This run uses the ASAP7 PDK with modified .lib files. The gates' delay, capacitance and power values were changed, so the results differ from those of the original ASAP7. The other PDK files (.lef, .gds, wire RC) are unchanged.

**src/rtl/serial_addsub_ctrl.sv**
```systemverilog
// Bit-serial add/subtract controller: one carry-propagate slice walks the
// operand pair LSB first, one bit per clock, and reports result/carry/overflow.
module serial_addsub_ctrl #(
    parameter int DATA_WIDTH = 8
) (
    input  logic                  clk,
    input  logic                  rst,
    input  logic                  start,
    input  logic [DATA_WIDTH-1:0] lhs,
    input  logic [DATA_WIDTH-1:0] rhs,
    input  logic                  inv,
    output logic                  ready,
    output logic                  busy,
    output logic                  done,
    output logic [DATA_WIDTH-1:0] res,
    output logic                  cout,
    output logic                  of
);

    localparam int IDX_W = (DATA_WIDTH > 1) ? $clog2(DATA_WIDTH) : 1;
    localparam logic [IDX_W-1:0] LAST_IDX = IDX_W'(DATA_WIDTH - 1);

    localparam logic [1:0] S_IDLE = 2'd0;
    localparam logic [1:0] S_RUN  = 2'd1;
    localparam logic [1:0] S_DONE = 2'd2;

    logic [1:0]            state;
    logic [DATA_WIDTH-1:0] a_sh;
    logic [DATA_WIDTH-1:0] b_sh;
    logic [DATA_WIDTH-1:0] r_sh;
    logic [DATA_WIDTH-1:0] r_next;
    logic                  carry;
    logic                  carry_next;
    logic                  sum_bit;
    logic [IDX_W-1:0]      idx;

    always_comb begin
        sum_bit    = a_sh[0] ^ b_sh[0] ^ carry;
        carry_next = (a_sh[0] & b_sh[0]) | ((a_sh[0] | b_sh[0]) & carry);
        r_next     = r_sh >> 1;
        r_next[DATA_WIDTH-1] = sum_bit;
    end

    // On the last bit the pre-update carry is the carry into the MSB, so the
    // overflow flag can be formed directly at the same edge.
    always_ff @(posedge clk) begin
        if (rst) begin
            state <= S_IDLE;
            a_sh  <= '0;
            b_sh  <= '0;
            r_sh  <= '0;
            carry <= 1'b0;
            idx   <= '0;
            res   <= '0;
            cout  <= 1'b0;
            of    <= 1'b0;
        end else begin
            case (state)
                S_IDLE, S_DONE: begin
                    if (start) begin
                        a_sh  <= lhs;
                        b_sh  <= rhs ^ {DATA_WIDTH{inv}};
                        carry <= inv;
                        idx   <= '0;
                        state <= S_RUN;
                    end else begin
                        state <= S_IDLE;
                    end
                end
                S_RUN: begin
                    a_sh  <= a_sh >> 1;
                    b_sh  <= b_sh >> 1;
                    r_sh  <= r_next;
                    carry <= carry_next;
                    if (idx == LAST_IDX) begin
                        res   <= r_next;
                        cout  <= carry_next;
                        of    <= carry ^ carry_next;
                        state <= S_DONE;
                    end else begin
                        idx <= idx + 1'b1;
                    end
                end
                default: state <= S_IDLE;
            endcase
        end
    end

    assign ready = (state == S_IDLE) || (state == S_DONE);
    assign busy  = (state == S_RUN);
    assign done  = (state == S_DONE);

endmodule

```
**config.mk**
```make
export PLATFORM = asap7
export DESIGN_NAME = serial_addsub_ctrl
export DESIGN_NICKNAME = d
export VERILOG_FILES = /design/src/rtl/serial_addsub_ctrl.sv
export SDC_FILE = /design/constraint.sdc
export NUM_CORES = 1
export LEC_CHECK = 0
export ABC_AREA = 1
export BUFFER_PORTS_ARGS = -buffer_cell BUFx4_ASAP7_75t_R
export CAP_MARGIN = 20
export CORE_UTILIZATION = 59
export CORNER = TC
export CTS_BUF_LIST = BUFx8_ASAP7_75t_R
export CTS_CLUSTER_DIAMETER = 20
export CTS_CLUSTER_SIZE = 30
export DETAILED_ROUTE_END_ITERATION = 8
export GPL_TIMING_DRIVEN = 0
export PLACE_DENSITY = 0.94
export SLEW_MARGIN = 20
export SYNTH_ARGS = -nofsm -noshare
export SYNTH_HDL_FRONTEND = slang
export SYNTH_SLANG_ARGS = --single-unit
export TC_NLDM_LIB_FILES = /design/modified/asap7sc7p5t_AO_RVT_TT_nldm_211120.lib /design/modified/asap7sc7p5t_INVBUF_RVT_TT_nldm_220122.lib /design/modified/asap7sc7p5t_OA_RVT_TT_nldm_211120.lib /design/modified/asap7sc7p5t_SIMPLE_RVT_TT_nldm_211120.lib /design/modified/asap7sc7p5t_SEQ_RVT_TT_nldm_220123.lib
```
**constraint.sdc**
```tcl
# times in ps, capacitances in fF
create_clock -name clk -period 350 [get_ports clk]
set_input_delay 52.5 -clock clk [delete_from_list [all_inputs] [get_ports clk]]
set_output_delay 52.5 -clock clk [all_outputs]
set_load 5 [all_outputs]
```
**asap7_excerpts/config.mk**
```make
# Excerpt of asap7/config.mk
# The design's config.mk overrides what is set with ?=.
export DONT_USE_CELLS          = *x1p*_ASAP7* *xp*_ASAP7*
export DONT_USE_CELLS          += SDF* ICG*
export PLACE_DENSITY ?= 0.60
export MIN_ROUTING_LAYER       ?= M2
export MIN_CLK_ROUTING_LAYER   ?= M4
export MAX_ROUTING_LAYER       ?= M7
```
**asap7_excerpts/tech.lef**
```lef
# Excerpt of asap7/lef/asap7_tech_1x_201209.lef
LAYER M2
  TYPE ROUTING ;
  DIRECTION HORIZONTAL ;
  WIDTH 0.018 ;
  PITCH 0.045 0.036 ;
END M2
LAYER M3
  TYPE ROUTING ;
  DIRECTION VERTICAL ;
  PITCH 0.036 ;
  WIDTH 0.018 ;
END M3
LAYER M4
  TYPE ROUTING ;
  DIRECTION HORIZONTAL ;
  PITCH 0.048 ;
  WIDTH 0.024 ;
END M4
LAYER M5
  TYPE ROUTING ;
  DIRECTION VERTICAL ;
  PITCH 0.048 ;
  WIDTH 0.024 ;
END M5
LAYER M6
  TYPE ROUTING ;
  DIRECTION HORIZONTAL ;
  PITCH 0.064 ;
  WIDTH 0.032 ;
END M6
LAYER M7
  TYPE ROUTING ;
  DIRECTION VERTICAL ;
  PITCH 0.064 ;
  WIDTH 0.032 ;
  TYPE ROUTING ;
  DIRECTION VERTICAL ;
END M7
# Excerpt of asap7/lef/asap7sc7p5t_28_R_1x_220121a.lef
SITE asap7sc7p5t
  CLASS CORE ;
  SIZE 0.054 BY 0.270 ;
END asap7sc7p5t
```
**asap7_excerpts/setRC.tcl**
```tcl
# Excerpt of asap7/setRC.tcl
# kohm/um and fF/um, for estimates until the routed wires are extracted.
set_layer_rc -layer M2 -resistance 4.62311E-02 -capacitance 1.84542E-01
set_layer_rc -layer M3 -resistance 3.63251E-02 -capacitance 1.53955E-01
set_layer_rc -layer M4 -resistance 2.03083E-02 -capacitance 1.89434E-01
set_layer_rc -layer M5 -resistance 1.93005E-02 -capacitance 1.71593E-01
set_layer_rc -layer M6 -resistance 1.18619E-02 -capacitance 1.76146E-01
set_layer_rc -layer M7 -resistance 1.25311E-02 -capacitance 1.47030E-01
set_wire_rc -signal -resistance 3.23151E-02 -capacitance 1.73323E-01
set_wire_rc -clock -resistance 5.13971E-02 -capacitance 1.44549E-01
```
**asap7_excerpts/modified/cells.lib**
```liberty
/* Modified .lib (not the original ASAP7 values) */
/* Excerpt of the modified library that the flow read. It holds, for a selection of cell families,
   the type with the most total area after synthesis. Some cells of the worst setup path after
   layout are included. Some of that path's arcs have their delay table, with only the index points
   near the path's slews and loads. Further tables are examples, with their first few index points
   only. All files have the units and conditions of the first. Other cells, attributes and tables
   are omitted. */
/* /design/modified/asap7sc7p5t_AO_RVT_TT_nldm_211120.lib (modified) */
library (asap7sc7p5t_AO_RVT_TT_nldm_211120) {
  delay_model : table_lookup;
  capacitive_load_unit (1,ff);
  leakage_power_unit : "1pW";
  time_unit : "1ps";
  voltage_unit : "1V";
  nom_voltage : 0.7;
  lu_table_template (delay_template_7x7_x1) {
    variable_1 : input_net_transition;
    variable_2 : total_output_net_capacitance;
  }
  power_lut_template (power_template_7x7_x1) {
    variable_1 : input_transition_time;
    variable_2 : total_output_net_capacitance;
  }
  cell (AOI21x1_ASAP7_75t_R) {
    area : 0.11664;
    leakage_power () {
      value : 138.385;
    }
    pin (Y) {
      direction : output;
      function : "(!A1 * !B) + (!A2 * !B)";
      timing () {
        related_pin : "A1";
        timing_sense : negative_unate;
        timing_type : combinational;
        cell_fall (delay_template_7x7_x1) {
          index_1 ("20, 40");
          index_2 ("0.36, 0.72, 1.44");
          values ( \
            "11.7581, 13.291, 16.0664", \
            "15.0668, 17.1974, 20.9327" \
          );
        }
      }
      internal_power () {
        related_pin : "B";
        when : "(!A1 * !A2)";
        rise_power (power_template_7x7_x1) {
          index_1 ("5, 10, 20");
          index_2 ("0.36, 0.72");
          values ( \
            "0.164877, 0.167443", \
            "0.161143, 0.164334", \
            "0.160973, 0.160933" \
          );
        }
      }
    }
    pin (A1) {
      direction : input;
      capacitance : 1.33502;
    }
    pin (A2) {
      direction : input;
      capacitance : 1.15595;
    }
    pin (B) {
      direction : input;
      capacitance : 1.36124;
    }
  }
}
/* /design/modified/asap7sc7p5t_INVBUF_RVT_TT_nldm_220122.lib (modified) */
library (asap7sc7p5t_INVBUF_RVT_TT_nldm_211120) {
  lu_table_template (delay_template_7x7_x1) {
    variable_1 : input_net_transition;
    variable_2 : total_output_net_capacitance;
  }
  cell (BUFx12f_ASAP7_75t_R) {
    area : 0.26244;
    leakage_power () {
      value : 532.054;
    }
    pin (Y) {
      direction : output;
      function : "A";
    }
    pin (A) {
      direction : input;
      capacitance : 2.22574;
    }
  }
  cell (BUFx3_ASAP7_75t_R) {
    area : 0.08748;
    pin (Y) {
      direction : output;
      function : "A";
      timing () {
        related_pin : "A";
        timing_sense : positive_unate;
        timing_type : combinational;
        cell_fall (delay_template_7x7_x1) {
          index_1 ("20, 40");
          index_2 ("1.44, 2.88");
          values ( \
            "36.9978, 40.7172", \
            "47.424, 51.3368" \
          );
        }
      }
    }
    pin (A) {
      direction : input;
      capacitance : 0.59811;
    }
  }
  cell (BUFx4f_ASAP7_75t_R) {
    area : 0.11664;
    pin (Y) {
      direction : output;
      function : "A";
      timing () {
        related_pin : "A";
        timing_sense : positive_unate;
        timing_type : combinational;
        cell_fall (delay_template_7x7_x1) {
          index_1 ("40, 80");
          index_2 ("11.52, 23.04");
          values ( \
            "63.1502, 79.4815", \
            "78.0809, 94.5964" \
          );
        }
      }
    }
    pin (A) {
      direction : input;
      capacitance : 0.95398;
    }
  }
  cell (INVx1_ASAP7_75t_R) {
    area : 0.04374;
    leakage_power () {
      value : 58.8326;
    }
    pin (Y) {
      direction : output;
      function : "!A";
    }
    pin (A) {
      direction : input;
      capacitance : 0.533138;
    }
  }
  cell (INVx2_ASAP7_75t_R) {
    area : 0.05832;
    pin (Y) {
      direction : output;
      function : "!A";
      timing () {
        related_pin : "A";
        timing_sense : negative_unate;
        timing_type : combinational;
        cell_fall (delay_template_7x7_x1) {
          index_1 ("40, 80");
          index_2 ("2.88, 5.76, 11.52, 23.04");
          values ( \
            "23.4936, 32.9548, 47.2778, 72.6137", \
            "31.1523, 44.3911, 63.6072, 92.3477" \
          );
        }
      }
    }
    pin (A) {
      direction : input;
      capacitance : 1.02582;
    }
  }
}
/* /design/modified/asap7sc7p5t_OA_RVT_TT_nldm_211120.lib (modified) */
library (asap7sc7p5t_OA_RVT_TT_nldm_211120) {
  lu_table_template (delay_template_7x7_x1) {
    variable_1 : input_net_transition;
    variable_2 : total_output_net_capacitance;
  }
  cell (OAI21x1_ASAP7_75t_R) {
    area : 0.11664;
    leakage_power () {
      value : 135.882;
    }
    pin (Y) {
      direction : output;
      function : "(!A1 * !A2) + (!B)";
      timing () {
        related_pin : "A1";
        timing_sense : negative_unate;
        timing_type : combinational;
        cell_rise (delay_template_7x7_x1) {
          index_1 ("5, 10, 20");
          index_2 ("0.72, 1.44, 2.88");
          values ( \
            "17.667, 22.5402, 32.2116", \
            "20.2611, 25.1832, 34.9156", \
            "25.6418, 30.8193, 40.5857" \
          );
        }
      }
    }
    pin (A1) {
      direction : input;
      capacitance : 1.1124;
    }
    pin (A2) {
      direction : input;
      capacitance : 0.952497;
    }
    pin (B) {
      direction : input;
      capacitance : 1.25069;
    }
  }
}
/* /design/modified/asap7sc7p5t_SIMPLE_RVT_TT_nldm_211120.lib (modified) */
library (asap7sc7p5t_SIMPLE_RVT_TT_nldm_211120) {
  lu_table_template (delay_template_7x7_x1) {
    variable_1 : input_net_transition;
    variable_2 : total_output_net_capacitance;
  }
  power_lut_template (power_template_7x7_x1) {
    variable_1 : input_transition_time;
    variable_2 : total_output_net_capacitance;
  }
  cell (AND2x4_ASAP7_75t_R) {
    area : 0.1458;
    leakage_power () {
      value : 239.658;
    }
    pin (Y) {
      direction : output;
      function : "(A * B)";
      timing () {
        related_pin : "A";
        timing_sense : positive_unate;
        timing_type : combinational;
        cell_rise (delay_template_7x7_x1) {
          index_1 ("5, 10");
          index_2 ("2.88, 5.76, 11.52");
          values ( \
            "22.8734, 27.185, 34.7165", \
            "24.3269, 28.6471, 36.1784" \
          );
        }
      }
    }
    pin (A) {
      direction : input;
      capacitance : 0.920538;
    }
    pin (B) {
      direction : input;
      capacitance : 0.887775;
    }
  }
  cell (FAx1_ASAP7_75t_R) {
    area : 0.20412;
    leakage_power () {
      value : 250.383;
    }
    pin (CON) {
      direction : output;
      function : "(!A * !B) + (!A * !CI) + (!B * !CI)";
      timing () {
        related_pin : "A";
        timing_sense : negative_unate;
        timing_type : combinational;
        cell_rise (delay_template_7x7_x1) {
          index_1 ("5, 10, 20");
          index_2 ("0.72, 1.44, 2.88");
          values ( \
            "35.7499, 46.237, 67.0965", \
            "38.7278, 49.3149, 70.1489", \
            "44.0562, 54.6302, 75.5471" \
          );
        }
      }
    }
    pin (SN) {
      direction : output;
      function : "(A * B * !CI) + (A * !B * CI) + (!A * B * CI) + (!A * !B * !CI)";
    }
    pin (A) {
      direction : input;
      capacitance : 2.00966;
    }
    pin (B) {
      direction : input;
      capacitance : 2.19638;
    }
    pin (CI) {
      direction : input;
      capacitance : 1.64391;
    }
  }
  cell (NAND2x1_ASAP7_75t_R) {
    area : 0.08748;
    leakage_power () {
      value : 51.0919;
    }
    pin (Y) {
      direction : output;
      function : "(!A) + (!B)";
      timing () {
        related_pin : "A";
        timing_sense : negative_unate;
        timing_type : combinational;
        cell_rise (delay_template_7x7_x1) {
          index_1 ("10, 20, 40, 80");
          index_2 ("1.44, 2.88, 5.76");
          values ( \
            "18.6394, 25.7269, 39.8351", \
            "23.068, 30.2434, 44.3508", \
            "31.144, 39.5386, 53.7776", \
            "42.8624, 54.0611, 71.7667" \
          );
        }
      }
      internal_power () {
        related_pin : "B";
        rise_power (power_template_7x7_x1) {
          index_1 ("5, 10, 20");
          index_2 ("0.72, 1.44, 2.88");
          values ( \
            "0.190017, 0.197576, 0.203698", \
            "0.182542, 0.188464, 0.195314", \
            "0.175147, 0.179653, 0.186478" \
          );
        }
      }
    }
    pin (A) {
      direction : input;
      capacitance : 1.04959;
    }
    pin (B) {
      direction : input;
      capacitance : 1.04975;
    }
  }
  cell (NOR2x1_ASAP7_75t_R) {
    area : 0.08748;
    leakage_power () {
      value : 68.1121;
    }
    pin (Y) {
      direction : output;
      function : "(!A * !B)";
      timing () {
        related_pin : "A";
        timing_sense : negative_unate;
        timing_type : combinational;
        cell_rise (delay_template_7x7_x1) {
          index_1 ("5, 10, 20");
          index_2 ("0.72, 1.44");
          values ( \
            "13.8642, 18.0554", \
            "16.1104, 20.3346", \
            "19.6766, 24.377" \
          );
        }
      }
    }
    pin (A) {
      direction : input;
      capacitance : 1.28174;
    }
    pin (B) {
      direction : input;
      capacitance : 1.30199;
    }
  }
  cell (XOR2x2_ASAP7_75t_R) {
    area : 0.16038;
    leakage_power () {
      value : 138.791;
    }
    pin (Y) {
      direction : output;
      function : "(A * !B) + (!A * B)";
      timing () {
        related_pin : "A";
        timing_sense : positive_unate;
        timing_type : combinational;
        when : "!B";
        cell_rise (delay_template_7x7_x1) {
          index_1 ("5, 10, 20");
          index_2 ("1.44, 2.88, 5.76");
          values ( \
            "38.2996, 44.795, 55.9271", \
            "40.3052, 46.7962, 57.9281", \
            "44.0241, 50.4848, 61.578" \
          );
        }
      }
    }
    pin (A) {
      direction : input;
      capacitance : 0.911629;
    }
    pin (B) {
      direction : input;
      capacitance : 0.962311;
    }
  }
}
/* /design/modified/asap7sc7p5t_SEQ_RVT_TT_nldm_220123.lib (modified) */
library (asap7sc7p5t_SEQ_RVT_TT_nldm_220123) {
  lu_table_template (delay_template_7x7) {
    variable_1 : input_net_transition;
    variable_2 : total_output_net_capacitance;
  }
  power_lut_template (passive_power_template_7x1) {
    variable_1 : input_transition_time;
  }
  cell (DFFHQNx1_ASAP7_75t_R) {
    area : 0.2916;
    leakage_power () {
      value : 266.495;
    }
    pin (QN) {
      direction : output;
      function : "IQN";
      timing () {
        related_pin : "CLK";
        timing_sense : non_unate;
        timing_type : rising_edge;
        cell_fall (delay_template_7x7) {
          index_1 ("20, 40");
          index_2 ("0.72, 1.44, 2.88");
          values ( \
            "55.9514, 61.7597, 70.9893", \
            "62.2092, 68.0085, 77.2361" \
          );
        }
      }
    }
    pin (CLK) {
      direction : input;
      capacitance : 0.607662;
      internal_power () {
        when : "(!D * !QN)";
        fall_power (passive_power_template_7x1) {
          index_1 ("5, 10, 20");
          values ( \
            "0.52793, 0.524773, 0.519346" \
          );
        }
      }
    }
    pin (D) {
      direction : input;
      capacitance : 0.715292;
    }
    ff (IQN,IQNN) {
      clocked_on : "CLK";
      next_state : "!D";
    }
  }
}
```
# results with the modified .lib
Word-level counts from Yosys, hierarchy flattened. Index checks and enable logic that the tools add are counted.

Register bits after elaboration: 40. Bits of input ports: 20. Output and inout bits: 13. Word-level logic and storage cells: 43.

Add/subtract/negate cells: 1. Equal/unequal tests: 6. Muxes and demuxes: 12. Bitwise gates (word level): 8. Reduce and logical (&&, ||, !) cells: 7.

Operator list (number): $pmux 8 s2 (2); $mux 8 (2); $xor 8x8->8 (1); $mux 3 (2); $pmux 3 s2 (1); $ne 2x2->1 const B (2); $pmux 2 s2 (1); $reduce_and 2->1 (2); $add 3x1->3 const B (1); $eq 3x3->1 const B (1); $reduce_and 3->1 (1); $xor 1x1->1 (3); $and 1x1->1 (2); $eq 2x1->1 const B (1); $eq 2x2->1 const B (1); $logic_not 2->1 (1); $mux 1 (2); $mux 2 (1); $ne 2x1->1 const B (1); $or 1x1->1 (2); $pmux 1 s2 (1); $reduce_bool 2->1 (1); $reduce_or 2->1 (1); $logic_or 1x1->1 (1).

Depth between registers and ports, before layout.
Depth after elaboration: 4. Gate-level depth with buffers: 7. Mapped depth without buffers: 6.

Least setup slack after synthesis. Ideal clock, no wire load.

Path kind: reg2reg. Start point: register state[0]. End point: register r_sh[2]. Library setup time: 23.0 ps. Arrival time: 315.0 ps. Data required time: 327.0 ps. Setup slack: 12.0 ps. Cell stages (with the launch flop): 7. Period minus slack after synthesis: 338.0 ps. Cell sequence: DFFHQNx1 INVx3 NAND2x2 INVx4 BUFx3 AO21x1 AOI21x1.

Word-level cells in the longest chain between the ends: 1.

RTL lines: start: declaration (line 27) `logic [1:0] state;`; start signal: assignment (line 48) `state <= S_IDLE;`; start signal: assignment (line 65) `state <= S_RUN;`; start signal: assignment (line 67) `state <= S_IDLE;`; $eq 2x1->1 (line 58) `case (state)`; end signal: assignment (line 73) `r_sh <= r_next;`; end: declaration (line 30) `logic [DATA_WIDTH-1:0] r_sh;`.

Every way passes these cells. A chain may end at the register's enable or synchronous reset.

Worst setup path after layout.
Start point: register state[0]. End point: register b_sh[6].

Word-level cells in the longest chain between the ends: 4. Elaborated cells on any way between the ends: 8. Those cells by class: eq/ne (3); mux (1); reduce/logical (4).

RTL lines: $eq 2x2->1 / $logic_not 2->1 (equally long branches) (line 58); $reduce_or 2->1 (line 58); $ne 2x2->1 (no line) / $reduce_bool 2->1 (equally long branches); $reduce_and 2->1 (no line); end signal: assignment (line 62) `b_sh <= rhs ^ {DATA_WIDTH{inv}};`; end signal: assignment (line 72) `b_sh <= b_sh >> 1;`; end: declaration (line 29) `logic [DATA_WIDTH-1:0] b_sh;`.

Parallel ways exist; a longest one is shown, timed or not.

Use of the excerpt's cells after synthesis.
Instances and area: DFFHQNx1 (number 39, area 11.372 sq um); AOI21x1 (number 36, area 4.199 sq um); NAND2x1 (number 24, area 2.100 sq um); INVx1 (number 38, area 1.662 sq um); XOR2x2 (number 8, area 1.283 sq um); BUFx12f (number 2, area 0.525 sq um); BUFx3 (number 5, area 0.437 sq um); NOR2x1 (number 4, area 0.350 sq um); FAx1 (number 1, area 0.204 sq um); AND2x4 (number 1, area 0.146 sq um); BUFx4f (number 1, area 0.117 sq um); INVx2 (number 2, area 0.117 sq um); OAI21x1 (number 1, area 0.117 sq um); other types (11) (number 58, area 7.013 sq um); total (number 220, area 29.641 sq um).

Worst setup path after layout, arc by arc. Extracted parasitics: loads include the wires, and delays are computed at the effective capacitance, not at the whole load.

Path kind: reg2reg. Launch clock arrival: 83.2 ps.

Arcs: DFFHQNx1 (arc CLK to QN, edges rise to fall, input wire delay 0.0 ps, input slew 26.4 ps, output load 2.18 fF, arc delay 68.5 ps); BUFx3 (arc A to Y, edges fall to fall, input wire delay 0.1 ps, input slew 34.1 ps, output load 2.63 fF, arc delay 47.4 ps); NAND2x1 (arc A to Y, edges fall to rise, input wire delay 0.5 ps, input slew 19.4 ps, output load 3.97 fF, arc delay 35.1 ps); INVx2 (arc A to Y, edges rise to fall, input wire delay 0.5 ps, input slew 52.9 ps, output load 10.44 fF, arc delay 49.0 ps); BUFx4f (arc A to Y, edges fall to fall, input wire delay 0.7 ps, input slew 66.0 ps, output load 15.20 fF, arc delay 77.2 ps); NAND2x1 (arc A to Y, edges fall to rise, input wire delay 0.7 ps, input slew 55.8 ps, output load 1.44 fF, arc delay 35.7 ps); AOI21x1 (arc A1 to Y, edges rise to fall, input wire delay 0.2 ps, input slew 36.5 ps, output load 0.79 fF, arc delay 16.9 ps).

Arrival time: 415.7 ps. Data required time: 427.1 ps. Setup slack: 11.5 ps.

# results with the modified .lib
==> summary.md <==
| Metric | Value |
|---|---|
| DRC viols | `0` |
| GR Util All Layers | `7.70%` |
| Maximum clock rate | `2950 MHz` |
| Average wire per standard cell | `1.55 um` |
| Total number of H-tree levels | `2` |
| Worst Path Arrival | `416 ps` |
| Port Buffer Count | `30` |
| Placer congestion estimate | `0.484` |
| MaxCap Viol Count | `0` |
| Clock transition at the registers of the reported paths | `28 ps` |
| Final setup skew | `4.50 ps` |
| Startpoint of the most critical register-to-register path | `state[0]` |
| Clock root buffer | `BUFx8` |
| Width of the die | `9.09 um` |
| Source-to-sink clock delay at the later pin of the worst-skew pair | `85 ps` |
| Biggest fanout along the worst timing path | `10` |
| Proportion of netlist area held by the largest area contributor | `38.4%` |
| Critical path startpoint category | `register` |
| Total of warnings raised by yosys | `1` |
| GRT Residual Overflow | `0` |
| Total count of max-transition violations in the final report | `0` |
| Library cell occupying the most area in the post-synthesis netlist | `DFFHQNx1` |
| First DRT Iteration DRCs | `31` |
| Critical path's top delay family | `buffers and inverters` |
| Pwr Density | `8310 mW/mm2` |
| Antenna cells | `0` |
| Number of buffers added by the clock tree synthesis step | `5` |
| Largest incremental delay on the critical path | `77 ps` |
| Initial core utilization | `62.6%` |
| Cell-by-cell listing of the critical path | `BUFx3, NAND2x1, INVx2, BUFx4f, NAND2x1, AOI21x1` |
| Area of the die | `82.6 um2` |
| Count of clock tree sinks | `39` |
| Wire length of the first global-routing pass | `783 um` |
| Via-to-Cell Ratio | `6.28` |
| Hold WC Path Type | `in2reg` |
| Cell variety after synth | `24` |
| Maximum ir drop on the vdd rail | `2750 uV` |
| Area added between synthesis and finish | `19.6%` |
| Library cell appearing most often on the critical path | `NAND2x1` |
| Worst EP required | `427 ps` |
| Setup tns final | `0 ps` |
| Maximum number of pins on one net before global-route repair | `11` |
| Post-placement setup slack | `-36.7 ps` |
| CP max-delay cell | `BUFx4f` |
| Total Wirelength | `480 um` |
| Worst Slack Setup Final | `11.5 ps` |
| Kind of capture point of the worst setup path | `register` |
| Count of placed standard cells in the final layout, fillers left out | `309` |
| Number of global-route vias before repair | `1820` |
| Gate count of the mapped netlist | `220` |
| #FFs+latches synth | `39` |
| Avg Inst Size Synth | `0.135 um2` |
| Reported leakage power | `28.7 nW` |
| Final HPWL from detailed placement | `339 um` |
| Number of buffers and inverters on the critical path | `3` |
| Number of placed instances with taps included | `300` |
| Hold_ws | `13.1 ps` |
| Number of nets in the layout | `281` |
| Top cells by area in the synthesized netlist | `DFFHQNx1 (38%), AOI21x1 (14%), AOI22x1 (7.9%)` |
| Actual transition at the worst max-transition pin | `129 ps` |
| Count of nets left with antenna violations after detail routing | `0` |
| CORE AREA | `47.4 um2` |
| Clock tree buffer depth | `2` |
| Most used flip-flop cell after synthesis | `DFFHQNx1` |
| Number of detailed-route iterations in the first pass | `2` |
| Top-count cell post-synth | `DFFHQNx1` |
| Final Hold Viols | `0` |
| Unrepaired setup endpoints after global routing | `no` |
| Critical path origin | `state[0]` |
| Type of the worst setup path | `reg2reg` |
| Min cycle time layout | `339 ps` |
| Hold-fix buffer count after cts | `0` |
| Cell area after synthesis | `29.6 um2` |
| Cell row count | `25` |
| Number of I/O pins | `33` |
| Period Utilization, post-route | `96.7%` |
| Fraction of layout instances using a drive strength above 1 | `26.3%` |
| Result of the run | `completed` |
| Vias after detailed routing | `1941` |
| Share of synthesized area occupied by flip-flops and latches | `38.4%` |
| Total of endpoints with negative setup slack in the final report | `0` |
| CTS tree | `built` |
| Max transition margin | `59.6%` |
| Nets in the synthesized netlist | `241` |
| Startpoint of the worst hold path | `lhs[1]` |
| Floorplan die height | `9.09 um` |
| Async set or reset register ratio after synthesis | `0%` |
| Top cell types by occurrence after synthesis | `DFFHQNx1 (39), INVx1 (38), AOI21x1 (36)` |
==> stage by stage <==
stage                     total power [mW]  area [um2]  utilization, %
after floorplan                      0.189        29.6               -
after global placement               0.200        34.2            72.1
after detailed placement             0.201        34.2            72.1
after CTS                            0.296        35.6            75.1
after global routing                 0.302        35.5            74.8
final                                0.295        35.5            74.8
==> cell type report <==
type | instances | area (um2)
plain buffers | 14 | 1.65
inverters | 42 | 1.95
clock inverters | 1 | 0.0437
flip-flops and latches | 39 | 11.4
clock buffers | 5 | 0.875
well taps | 50 | 1.46
multi-input cells | 124 | 14.6
fillers | 221 | 11.9
repair buffers | 34 | 3.51
==> worst paths after layout <==
kind	end	slack, ps	cells past startpoint
worst max-delay path	b_sh[6]	11	6
worst min-delay path	a_sh[1]	13	3
worst max register to register	b_sh[6]	11	6
worst min register to register	r_sh[1]	60	1
==> placed cells by master, fill, tap and decap left out <==
master    count
AOI211x1      2
OAI21x1       1
BUFx2         5
BUFx4        29
AND2x4        1
NOR2x1        4
DFFHQNx1     39
INVx3         1
BUFx4f        1
NAND2x2       1
INVx1        39
XOR2x2        8
BUFx12f       2
INVx2         2
BUFx3         7
AOI21x1      36
AND3x1        1
FAx1          1
BUFx6f        4
AO21x1       18
BUFx8         5
NAND2x1      24
NAND3x1      10
AOI22x1      16
INVx5         1
OA21x2        1
==> logic make-up (layout without fill, tap and decap cells) <==
kind of cell | Yosys count | after routing | share of synthesized area (%)
simple gates | 41 | 41 | 15.0
fa+ha+maj | 1 | 1 | 0.689
xor+xnor | 8 | 8 | 4.33
flops | 39 | 39 | 38.4
compound gates | 74 | 74 | 29.3
buf+inv | 57 | 96 | 12.4
==> power by group <==
part / switching [mW] / internal (mW)
sequential: 0.00401 / 0.129
clock: 0.0477 / 0.0489
combinational: 0.0415 / 0.0231
==> flip-flops by register name (all words and copies together) (netlist names) <==
signal	count
r_sh	7
idx	3
a_sh	8
res	8
cout	1
of	1
carry	1
state	2
b_sh	8
==> worst register-to-register path, stage by stage, from the launching register on <==
cell,delay [ps]
DFFHQNx1,68
BUFx3,47
NAND2x1,36
INVx2,49
BUFx4f,78
NAND2x1,36
AOI21x1,17
==> metal layers <==
metal | track usage (%) | vias to the layer above | routed length [um]
M7 | 0 | - | 0
M6 | 0 | 0 | 0
M5 | 3.35 | 0 | 22
M4 | 2.38 | 25 | 40
M3 | 15.2 | 86 | 230
M2 | 16.7 | 1049 | 187
M1 | - | 781 | -
==> repair_timing <==
action / in CTS / in global routing
resized for setup: 4 / 4
pin swaps: 1 / 1
setup endpoints to repair: 1 / 13
setup buffers: 4 / 0
(Power assumes the default switching activity.)
